===== config.mk =====
export PLATFORM = asap7
export DESIGN_NAME = asic_readout_sequencer
export DESIGN_NICKNAME = d
export VERILOG_FILES = /design/src/rtl/asic_readout_sequencer.sv
export SDC_FILE = /design/constraint.sdc
export NUM_CORES = 1
export LEC_CHECK = 0
export ABC_CLOCK_PERIOD_IN_PS = 192
export BUFFER_PORTS_ARGS = -buffer_cell BUFx2_ASAP7_75t_R
export CORE_UTILIZATION = 52
export CORNER = BC
export CTS_BUF_LIST = BUFx4_ASAP7_75t_R
export DETAILED_ROUTE_END_ITERATION = 12
export PLACE_DENSITY = 0.84
export SETUP_SLACK_MARGIN = 5.0
export SYNTH_ARGS = -nofsm -noshare
export SYNTH_HDL_FRONTEND = slang
export SYNTH_SLANG_ARGS = --single-unit

===== constraint.sdc =====
# times in ps, capacitances in fF
create_clock -name ReadClk -period 192 [get_ports ReadClk]
set_input_delay 38.4 -clock ReadClk [delete_from_list [all_inputs] [get_ports ReadClk]]
set_output_delay 38.4 -clock ReadClk [all_outputs]
set_load 5 [all_outputs]

===== src/rtl/asic_readout_sequencer.sv =====
// Readout sequencer for a daisy-chained ASIC string: frames each chip-chain readout
// with header/trailer/status words and shares the FIFO write port with the deserialiser.
module asic_readout_sequencer #(
  parameter int                       ASIC_NUM       = 4,
  parameter int                       START_CYCLES   = 4,
  parameter int                       TIMEOUT_WIDTH  = 20,
  parameter logic [TIMEOUT_WIDTH-1:0] TIMEOUT_CYCLES = 20'd800000,
  parameter logic [15:0]              HEADER_WORD    = 16'hA5A5,
  parameter logic [15:0]              TRAILER_WORD   = 16'h5A5A
) (
  input  logic        ReadClk,
  input  logic        reset_n,
  input  logic        ReadoutRequest,
  input  logic        TransmitOn,
  input  logic        EndReadout,
  input  logic [15:0] DeserData,
  input  logic        DeserWriteEn,
  input  logic        FifoFull,
  output logic        StartReadout,
  output logic [15:0] FifoData,
  output logic        FifoWriteEn,
  output logic        ReadoutBusy,
  output logic        ReadoutDone,
  output logic [3:0]  ChipCount,
  output logic        TimeoutError
);

  localparam int START_W = (START_CYCLES > 1) ? $clog2(START_CYCLES) : 1;

  typedef enum logic [3:0] {
    IDLE, HEADER, START, WAIT_CHIP, RECEIVE, CHECK, TRAILER, STATUS, DONE
  } stateT;

  stateT state, nextState;

  logic                     transmitOnP1, transmitOnP2, transmitOnP3;
  logic                     endReadoutP1, endReadoutP2, endReadoutP3;
  logic                     requestP1, requestP2, requestP3;
  logic [START_W-1:0]       startCnt;
  logic [TIMEOUT_WIDTH-1:0] timeoutCnt;
  logic                     reqEdge, syncChange, timeoutHit, timeoutAbort;
  logic                     markerOk, markerWrite;
  logic [15:0]              markerWord;

  // Input synchronisers; the third stage feeds edge and change detection
  always_ff @(posedge ReadClk or negedge reset_n) begin
    if (!reset_n) begin
      transmitOnP1 <= 1'b1;
      transmitOnP2 <= 1'b1;
      transmitOnP3 <= 1'b1;
      endReadoutP1 <= 1'b0;
      endReadoutP2 <= 1'b0;
      endReadoutP3 <= 1'b0;
      requestP1    <= 1'b0;
      requestP2    <= 1'b0;
      requestP3    <= 1'b0;
    end else begin
      transmitOnP1 <= TransmitOn;
      transmitOnP2 <= transmitOnP1;
      transmitOnP3 <= transmitOnP2;
      endReadoutP1 <= EndReadout;
      endReadoutP2 <= endReadoutP1;
      endReadoutP3 <= endReadoutP2;
      requestP1    <= ReadoutRequest;
      requestP2    <= requestP1;
      requestP3    <= requestP2;
    end
  end

  assign reqEdge    = requestP2 & ~requestP3;
  assign syncChange = (transmitOnP2 != transmitOnP3) | (endReadoutP2 != endReadoutP3);
  assign timeoutHit = (timeoutCnt == TIMEOUT_CYCLES - TIMEOUT_WIDTH'(1)) & ~syncChange;
  assign markerOk   = ~FifoFull & ~DeserWriteEn;

  always_ff @(posedge ReadClk or negedge reset_n) begin
    if (!reset_n) state <= IDLE;
    else          state <= nextState;
  end

  always_comb begin
    nextState    = state;
    timeoutAbort = 1'b0;
    case (state)
      IDLE:      if (reqEdge) nextState = HEADER;
      HEADER:    if (markerOk) nextState = START;
      START:     if (startCnt == START_W'(START_CYCLES - 1)) nextState = WAIT_CHIP;
      WAIT_CHIP: begin
        // EndReadout takes priority over a coincident TransmitOn fall
        if (endReadoutP2)       nextState = TRAILER;
        else if (!transmitOnP2) nextState = RECEIVE;
        else if (timeoutHit) begin
          nextState    = TRAILER;
          timeoutAbort = 1'b1;
        end
      end
      RECEIVE: begin
        if (transmitOnP2) nextState = CHECK;
        else if (timeoutHit) begin
          nextState    = TRAILER;
          timeoutAbort = 1'b1;
        end
      end
      CHECK:     nextState = (ChipCount == 4'(ASIC_NUM)) ? TRAILER : WAIT_CHIP;
      TRAILER:   if (markerOk) nextState = STATUS;
      STATUS:    if (markerOk) nextState = DONE;
      DONE:      nextState = IDLE;
      default:   nextState = IDLE;
    endcase
  end

  always_ff @(posedge ReadClk or negedge reset_n) begin
    if (!reset_n) begin
      startCnt     <= '0;
      timeoutCnt   <= '0;
      ChipCount    <= '0;
      TimeoutError <= 1'b0;
      ReadoutBusy  <= 1'b0;
    end else begin
      startCnt <= (state == START) ? startCnt + 1'b1 : '0;
      if (((state == WAIT_CHIP) || (state == RECEIVE)) && !syncChange)
        timeoutCnt <= timeoutCnt + 1'b1;
      else
        timeoutCnt <= '0;
      if (state == IDLE && reqEdge) begin
        ChipCount    <= '0;
        TimeoutError <= 1'b0;
        ReadoutBusy  <= 1'b1;
      end
      if (state == RECEIVE && transmitOnP2 && ChipCount != 4'hF)
        ChipCount <= ChipCount + 1'b1;
      if (timeoutAbort) TimeoutError <= 1'b1;
      if (state == DONE) ReadoutBusy <= 1'b0;
    end
  end

  // Deserialiser writes always pass straight through; markers only fill idle FIFO slots
  always_comb begin
    StartReadout = (state == START);
    ReadoutDone  = (state == DONE);
    markerWrite  = 1'b0;
    markerWord   = 16'h0000;
    case (state)
      HEADER:  begin markerWrite = markerOk; markerWord = HEADER_WORD;  end
      TRAILER: begin markerWrite = markerOk; markerWord = TRAILER_WORD; end
      STATUS:  begin
        markerWrite = markerOk;
        markerWord  = {TimeoutError, 3'b000, ChipCount, 8'h00};
      end
      default: ;
    endcase
    FifoWriteEn = DeserWriteEn | markerWrite;
    if (DeserWriteEn)     FifoData = DeserData;
    else if (markerWrite) FifoData = markerWord;
    else                  FifoData = 16'h0000;
  end

endmodule


# After elaboration in Yosys (flattened, before gate mapping)
# Cells that the tools add are included.
# Widths: inputs -> output; s select.
dict set report classes {
  n_addsub 3
  n_eq_ne 19
  n_mux 28
  bitwise_logic 9
  n_reduce_logical 12
}
# cell n
set ops {}
lappend ops {{$pmux 16 s3} 1}
lappend ops {{$mux 4} 11}
lappend ops {{$mux 16} 2}
lappend ops {{$pmux 4 s8} 1}
lappend ops {{$add 20x1->20 const B} 1}
lappend ops {{$eq 20x20->1 const B} 1}
lappend ops {{$eq 4x3->1 const B} 5}
lappend ops {{$mux 20} 1}
lappend ops {{$mux 1} 9}
lappend ops {{$eq 4x2->1 const B} 2}
lappend ops {{$ne 2x2->1 const B} 4}
lappend ops {{$reduce_bool 2->1} 3}
lappend ops {{$reduce_and 5->1} 1}
lappend ops {{$add 4x1->4 const B} 1}
lappend ops {{$eq 4x1->1 const B} 1}
lappend ops {{$eq 4x4->1 const B} 1}
lappend ops {{$logic_and 1x1->1} 4}
lappend ops {{$logic_not 4->1} 1}
lappend ops {{$ne 4x4->1 const B} 1}
lappend ops {{$not 1->1} 4}
lappend ops {{$and 1x1->1} 3}
lappend ops {{$mux 3} 1}
lappend ops {{$reduce_or 3->1} 1}
lappend ops {{$add 2x1->2 const B} 1}
lappend ops {{8 further kinds} 10}
dict set report word_totals {
  register_bits 41
  inputBits 23
  out_inout_bits 25
}

# Longest topological paths before layout
# Gate-level depths: netlist (run 1).
dict set report depth {
  ltp_word 9
  depth_mapped 7
}

# Least setup slack after synthesis (run 1)
# OpenSTA, ideal clock, no wires.
dict set report synth_path {
  path_kind {register to register}
  start {register timeoutCnt[0]}
  end {register timeoutCnt[17]}
  arrival_time_ps 203.4
  setup_slack_ps -26.2
  path_stages_with_launch 7
  path_buffers 1
  period_less_slack_ps 218.2
  cell_sequence {DFFASRHQNx1 OR4x1 BUFx6f OR4x2 OR5x1 NAND2x1 AND3x2}
}
dict set report synth_via {
  elab_chain_len 2
}
# element line_no
set synth_lines {}
lappend synth_lines {{start, declared} 40} ;# logic [TIMEOUT_WIDTH-1:0] timeoutCnt;
lappend synth_lines {{start signal, assigned} 121} ;# timeoutCnt <= timeoutCnt + 1'b1;
lappend synth_lines {{$add 20x1->20} 121}
lappend synth_lines {{$mux 20} 120} ;# if (((state == WAIT_CHIP) || (state == RECEIVE)) && !syncChange)
# No other way between the ends.
# A chain may end at the register's enable or synchronous reset.

# Final worst setup path (run 1)
dict set report layout_path {
  start {register state[1]}
  end {output port FifoData[9]}
}
dict set report layout_via {
  elab_chain_len 5
  elab_cells_between_ends 8
  cone_classes {eq/ne (3); mux (4); reduce/logical (1)}
}
# element line_no
set layout_lines {}
lappend layout_lines {{start, declared} 34} ;# stateT state, nextState;
lappend layout_lines {{start signal, assigned} 77} ;# else state <= nextState;
lappend layout_lines {{$eq 4x3->1 / $eq 4x1->1 (equally long branches)} 142} ;# case (state)
lappend layout_lines {{$reduce_or 3->1 (no line)} --}
lappend layout_lines {{$mux 1} 142}
lappend layout_lines {{$mux 16 *} 153} ;# else if (markerWrite) FifoData = markerWord;
lappend layout_lines {{$mux 16 *} 152} ;# if (DeserWriteEn) FifoData = DeserData;
lappend layout_lines {{end, declared} 20} ;# output logic [15:0] FifoData,
# Mark *: on every way between the ends. The rest lies on a longest branch, timed or not.

==> flow_metrics.env, run 1 <==
export IMPL_yosysTopAreaCell="DFFASRHQNx1"
export IMPL_via_per_inst=6.70
export IMPL_grt_pass1_vias=2778
export IMPL_critPathMaxFanout=7
export IMPL_synth_simple_area_share_pct=30.8
export IMPL_syn_inst=242
export IMPL_start_util_pct=54.3
export IMPL_cts_tree="done"
export IMPL_outcome="complete, but fails checks"
export IMPL_fmaxAchievable_mhz=4290
export IMPL_min_from="EndReadout"
export IMPL_ir_worst_vdd_mv=7.32
export IMPL_yosys_register_bits=41
export IMPL_nNetsFinal=409
export IMPL_synth_area_top_cells="DFFASRHQNx1 (45%), AND3x1 (6.1%), NAND2x1 (5.8%)"
export IMPL_diodes=0
export IMPL_path_common_cell="AND2x4"
export IMPL_synth_compound_area_share_pct=14.8
export IMPL_end_kind="primary output"
export IMPL_startpoint_type="flip-flop"
export IMPL_slew_headroom_pct=80.1
export IMPL_htreeDepth=2
export IMPL_grt_pass1_wl_mm=1.24
export IMPL_root_buffer="BUFx4"
export IMPL_area_delta_synth_final_pct=40.3
export IMPL_ys_warn_count=1
export IMPL_cts_buffers=5
export IMPL_synthAdderAreaFrac_pct=0
export IMPL_drv_cap=0
export IMPL_die_x_microns=10.1
export IMPL_rsz0062_at_grt="yes"
export IMPL_worstRegToRegCells=6
export IMPL_critPathKind="flip-flop to primary output"
export IMPL_cts_num_sinks=41
export IMPL_dieArea_sq_um=103
export IMPL_hold_path_end="endReadoutP1$_DFF_PN0_"
export IMPL_drt_pass1_iterations=4
export IMPL_wl_m4_microns=80
export IMPL_setup_viol=31
export IMPL_drt_wl_total_microns=781
export IMPL_r2r_end="ChipCount[2]$_DFFE_PN0P_"
export IMPL_fin_skew_ps=2.81
export IMPL_synth_comb_area_leader="simple AND/OR/NAND/NOR gates"
export IMPL_finalSetupTns_ps=-632
export IMPL_clockBufferDepth=2
export IMPL_synth_distinct_cells=36
export IMPL_grt_overflow=0
export IMPL_synth_cell_area_sq_um=34.4
export IMPL_die_y_microns=10.1
export IMPL_synth_xor_area_share_pct=3.30
export IMPL_crit_slowest_cell="DFFASRHQNx1"
export IMPL_boundaryPins=48
export IMPL_m3_length_microns=422
export IMPL_layout_drive_gt1_share_pct=43.9
export IMPL_clk_pin_slew_ps=19
export IMPL_fin_area_sq_um=48.3
export IMPL_vias=2981
export IMPL_synthTopCellsByCount="DFFASRHQNx1 (41), AND3x1 (24), INVx1 (23), NAND2x1 (23), AO21x1 (21)"
export IMPL_hold_class="input pin to flip-flop"
export IMPL_hold_viol=0
export IMPL_finalMaxSlewViolations=0
export IMPL_worstPathCellList="INVx2, AND2x4, AND3x4, AND2x4, AO221x2, BUFx6f"
export IMPL_cp_data_arrival_time_ps=195
export IMPL_seq_area_frac_synth_pct=45.1
export IMPL_synth_top_flop_cell="DFFASRHQNx1"
export IMPL_whs_path_depth=2
export IMPL_violations="setup timing"
export IMPL_setup_ws_ps=-41.2
export IMPL_ys_async_sr_fraction_pct=100
export IMPL_wl_per_cell_microns=1.76
export IMPL_drt_first_iter_violations=40
export IMPL_slowest_delay_ps=47
export IMPL_gp_congestion=0.540
export IMPL_crit_buf_inv=2
export IMPL_num_rows=29
export IMPL_core_region_area_sq_um=63.4
export IMPL_synth_top_area_share_pct=45.1
export IMPL_grt_max_degree=19
export IMPL_p_per_area_mw_per_mm2=24100
export IMPL_post_place_ws_ps=-13.4
export IMPL_required_ps=154
export IMPL_wl_m2_microns=231
export IMPL_fin_crit_sh_pct=121
export IMPL_layout_min_cycle_time_ps=233
export IMPL_portBuffers=47
export IMPL_tightest_slew_ps=63.8
export IMPL_ff2ff_setup_slack_ps=-6
export IMPL_dp_hpwl_microns=550
export IMPL_grt_total_usage_pct=9.48
export IMPL_leakage_nw=29.5
export IMPL_dpl_cell_area_sq_um=43.8
export IMPL_yosysMostFrequentCell="DFFASRHQNx1"
export IMPL_antenna_left=0
export IMPL_critPathTopFamily="simple AND/OR/NAND/NOR gates"
export IMPL_clk_latency_ps=43
export IMPL_avgSynthCellArea_sq_um=0.142
export IMPL_reg2reg_from="state[2]$_DFFE_PN0P_"
export IMPL_drc=0
[metal layers]
layer  share of wire, %  GRT usage (%)  vias to the layer above
M4                   10           2.80                       50
M5                  5.9           2.87                        0
M6                    0              0                        0
M2                   30           19.3                     1574
M1                    -              -                     1110
M3                   54           20.9                      247
M7                    0              0                        -
[cell type report]
| class | instances | area [sq um] |
|---|---|---|
| Fill cell | 290 | 15.1 |
| Tap cell | 58 | 1.69 |
| Multi-Input combinational cell | 165 | 17.6 |
| Timing Repair Buffer | 109 | 9.83 |
| Clock inverter | 2 | 0.175 |
| Clock buffer | 6 | 0.612 |
| Inverter | 23 | 1.09 |
| Tie cell | 41 | 1.79 |
| Sequential cell | 41 | 15.5 |
[cell usage in the layout, fill, tap and decap left out, types with 2 or more instances in the layout]
cell type     n
BUFx3        64
DFFASRHQNx1  41
TIEHIx1      41
BUFx2        32
AND3x1       23
NAND2x1      23
AO21x1       21
INVx1        19
BUFx6f       13
AND4x1        9
OR3x1         9
AND2x2        7
OR4x1         7
AND2x4        6
OAI21x1       6
BUFx4         6
AO221x2       4
AND5x1        4
NOR2x1        3
INVx2         3
AND4x2        3
OA21x2        3
XNOR2x2       3
OR4x2         3
OR5x1         3
OR3x4         3
OR2x2         3
XOR2x2        3
OA211x2       3
AOI22x1       2
[timing repair]
action,CTS,global route
setup endpoints to repair,39,41
resized for setup,44,7
pin swaps,18,11
endpoints found under the hold margin,3,1
gates cloned,1,0
hold buffers,3,1
setup buffers,17,9
[worst reg2reg max path, delay by kind of cell (launching register included)]
kind | cells | stage delay [ps]
simple gates | 2 | 49
compound gates | 1 | 30
buf+inv | 3 | 60
flops | 1 | 55
[worst max-delay path by stage]
stage	from	to	slack, ps	cells after the start
finish	state[1]$_DFFE_PN0P_	FifoData[9]	-41	6
global placement	timeoutCnt[5]$_DFF_PN0_	timeoutCnt[19]$_DFF_PN0_	-10	5
detailed placement	timeoutCnt[5]$_DFF_PN0_	timeoutCnt[19]$_DFF_PN0_	-13	5
floorplan	timeoutCnt[0]$_DFF_PN0_	timeoutCnt[17]$_DFF_PN0_	-26	6
global route	state[1]$_DFFE_PN0P_	FifoData[9]	-47	6
CTS	state[1]$_DFFE_PN0P_	FifoData[9]	-41	6
[stage by stage]
stage	util, %	cells	power (mW)	hold WS [ps]
CTS	74.8	437	1.14	2.06
floorplan	-	282	0.747	12.6
global placement	69.1	409	0.862	30.9
detailed placement	69.1	409	0.868	31.3
global route	76.2	445	1.20	2.62
finish	76.2	445	1.16	4.32
[power breakdown]
part           internal (mW)  switching (mW)
combinational          0.337           0.342
clock                 0.0819           0.111
sequential             0.265          0.0264
total                  0.684           0.479
[cells by family after synthesis]
logic type | count (synthesis)
AOI/OAI and AO/OA | 46
xor gates and xnor gates | 7
buffers and inverters | 36
DFF | 41
other | 1
and+or+nand+nor | 111
[registers in the layout (all words and copies together), names as in the netlist]
signal	count
timeoutCnt	20
ChipCount	4
state	4
startCnt	2
ReadoutBusy	1
TimeoutError	1
endReadoutP1	1
endReadoutP2	1
endReadoutP3	1
requestP1	1
requestP2	1
requestP3	1
transmitOnP1	1
transmitOnP2	1
transmitOnP3	1
(Power assumes the default switching activity.)
==> run 2: changes to the inputs <==
--- a/config.mk
+++ b/config.mk
@@ -12,7 +12,6 @@
 export CTS_BUF_LIST = BUFx4_ASAP7_75t_R
 export DETAILED_ROUTE_END_ITERATION = 12
 export PLACE_DENSITY = 0.84
-export SETUP_SLACK_MARGIN = 5.0
 export SYNTH_ARGS = -nofsm -noshare
 export SYNTH_HDL_FRONTEND = slang
 export SYNTH_SLANG_ARGS = --single-unit
==> run 2 against run 1 <==
  * The flow still finishes with violations (setup timing)
  * Cell area down 1.4%
  * Maximum frequency shrank 0.35%
  * Clock power fell by 4%
  * Sequential cell count did not move
  * Cell count is 1.1% lower
  * Die area did not move
  * Critical endpoint is now FifoData[10]
==> flow_metrics.env, run 2 (synthesized netlist as in run 1, its figures left out) <==
export IMPL_dp_hpwl_microns=533
export IMPL_die_x_microns=10.1
export IMPL_cts_tree="done"
export IMPL_m2_usage_pct=20.8
export IMPL_antenna_left=0
export IMPL_fin_skew_ps=2.46
export IMPL_worstRegToRegCells=7
export IMPL_r2r_end="state[1]$_DFFE_PN0P_"
export IMPL_critPathKind="flip-flop to primary output"
export IMPL_post_place_ws_ps=-11.0
export IMPL_cts_num_sinks=41
export IMPL_diodes=0
export IMPL_total_power_mw=1.16
export IMPL_nNetsFinal=404
export IMPL_grt_max_degree=25
export IMPL_grt_pass1_vias=2779
export IMPL_fin_area_sq_um=47.6
export IMPL_leakage_nw=28.4
export IMPL_htreeDepth=2
export IMPL_tightest_slew_ps=79.7
export IMPL_boundaryPins=48
export IMPL_drt_pass1_iterations=4
export IMPL_largest_reg_flops=20
export IMPL_top_usage_layer="M2"
export IMPL_portBuffers=47
export IMPL_grt_total_usage_pct=9.62
export IMPL_clk_pin_slew_ps=19
export IMPL_cp_data_arrival_time_ps=196
export IMPL_required_ps=154
export IMPL_regArea_sq_um=15.5
export IMPL_wl_per_cell_microns=1.78
export IMPL_regMostFlops="timeoutCnt"
export IMPL_reg_largest_list="timeoutCnt x20, ChipCount x4, state x4"
export IMPL_startpoint_type="flip-flop"
export IMPL_nFillCells=288
export IMPL_layout_drive_gt1_share_pct=42.7
export IMPL_via_per_inst=6.59
export IMPL_outcome="complete, but fails checks"
export IMPL_rsz0062_at_grt="yes"
export IMPL_start_util_pct=54.3
export IMPL_drt_first_iter_violations=75
export IMPL_dieArea_sq_um=103
export IMPL_setup_ws_ps=-42.0
export IMPL_drv_cap=0
export IMPL_worstSetupEndpoint="FifoData[10]"
export IMPL_hold_viol=0
export IMPL_multi_input_area_sq_um=17.5
export IMPL_layout_min_cycle_time_ps=234
export IMPL_die_y_microns=10.1
export IMPL_ff2ff_setup_slack_ps=-8
export IMPL_reg2reg_from="state[2]$_DFFE_PN0P_"
export IMPL_finalMaxSlewViolations=0
export IMPL_fmaxAchievable_mhz=4270
export IMPL_final_common_cell="BUFx3"
export IMPL_area_delta_synth_final_pct=38.4
export IMPL_violations="setup timing"
export IMPL_dpl_cell_area_sq_um=43.5
export IMPL_clockBufferDepth=2
export IMPL_hold_class="input pin to async pin"
export IMPL_gp_congestion=0.537
export IMPL_clk_latency_ps=42
export IMPL_crit_start="state[2]$_DFFE_PN0P_"
export IMPL_final_cell_mix="BUFx3 (62), DFFASRHQNx1 (41), TIEHIx1 (41)"
export IMPL_m4_usage_pct=2.11
export IMPL_num_rows=29
export IMPL_grt_overflow=0
export IMPL_cts_buffers=5
export IMPL_vias=2901
export IMPL_setup_viol=30
export IMPL_root_buffer="BUFx4"
export IMPL_p_per_area_mw_per_mm2=24400
export IMPL_core_region_area_sq_um=63.4
export IMPL_grt_pass1_wl_mm=1.26
export IMPL_grtUsagem3_pct=20.2
export IMPL_slew_headroom_pct=75.1
export IMPL_fin_hold_ws_ps=4.82
export IMPL_fin_crit_sh_pct=122
export IMPL_drc=0
export IMPL_end_kind="primary output"
export IMPL_critPathMaxFanout=5
export IMPL_ir_worst_vdd_mv=8.62
export IMPL_drt_wl_total_microns=781
==> run 2: changes by cell type in the layout (fill, tap and decap cells not counted) <==
cell | before | now
BUFx3 | 64 | 62
INVx1 | 19 | 20
NOR2x1 | 3 | 4
INVx5 | 1 | 0
BUFx2 | 32 | 31
BUFx6f | 13 | 11
NOR2x2 | 1 | 0
==> run 2: what timing repair did <==
item | CTS | global route
gates resized for setup | 48 | 3
hold buffers | 3 | 0
setup buffers | 19 | 9
setup endpoints to repair | 31 | 33
pin swaps | 23 | 10
endpoints found under the hold margin | 3 | 0
gates cloned | 1 | 0
==> run 2: cell type report <==
class                           count  share of cell area, %
Multi-Input combinational cell    165                   36.8
Sequential cell                    41                   32.6
Timing Repair Buffer              104                   19.5
Tie cell                           41                   3.76
Tap cell                           58                   3.55
Inverter                           23                   2.26
Clock buffer                        6                   1.29
Clock inverter                      2                  0.275
==> run 2: layer usage <==
layer | wire (microns) | up-vias | share of wire [%]
M7 | 0 | - | 0
M6 | 0 | 0 | 0
M5 | 49 | 0 | 6.3
M4 | 65 | 50 | 8.3
M3 | 414 | 200 | 53
M2 | 251 | 1551 | 32
M1 | - | 1100 | -
==> run 2: how the worst min path moves through the flow <==
stage | endpoint | start | slack [ps]
after floorplan | transmitOnP1$_DFF_PN1_ | reset_n | 13
after global placement | transmitOnP2$_DFF_PN1_ | transmitOnP1$_DFF_PN1_ | 31
after detailed placement | transmitOnP2$_DFF_PN1_ | transmitOnP1$_DFF_PN1_ | 32
after CTS | requestP1$_DFF_PN0_ | ReadoutRequest | 5
after global routing | transmitOnP1$_DFF_PN1_ | TransmitOn | 4
final | timeoutCnt[16]$_DFF_PN0_ | reset_n | 5
==> run 2: critical path, cell delays in order, from the launching register on <==
cell         delay, ps
DFFASRHQNx1         57
INVx2               15
AND3x4              24
AND2x4              16
AO221x2             23
BUFx6f              15
==> run 2: power breakdown <==
part           switching [mW]  internal (mW)  leakage, nW
sequential             0.0330          0.265         4.36
clock                   0.105         0.0793        0.538
combinational           0.339          0.343         23.5
==> run 2: metrics by stage <==
stage | util [%] | TNS, ps | std cells
global placement | 68.6 | -43.7 | 407
CTS | 74.7 | -586 | 437
floorplan | - | -135 | 282
detailed placement | 68.6 | -67.3 | 407
global route | 75.1 | -726 | 440
finish | 75.1 | -650 | 440
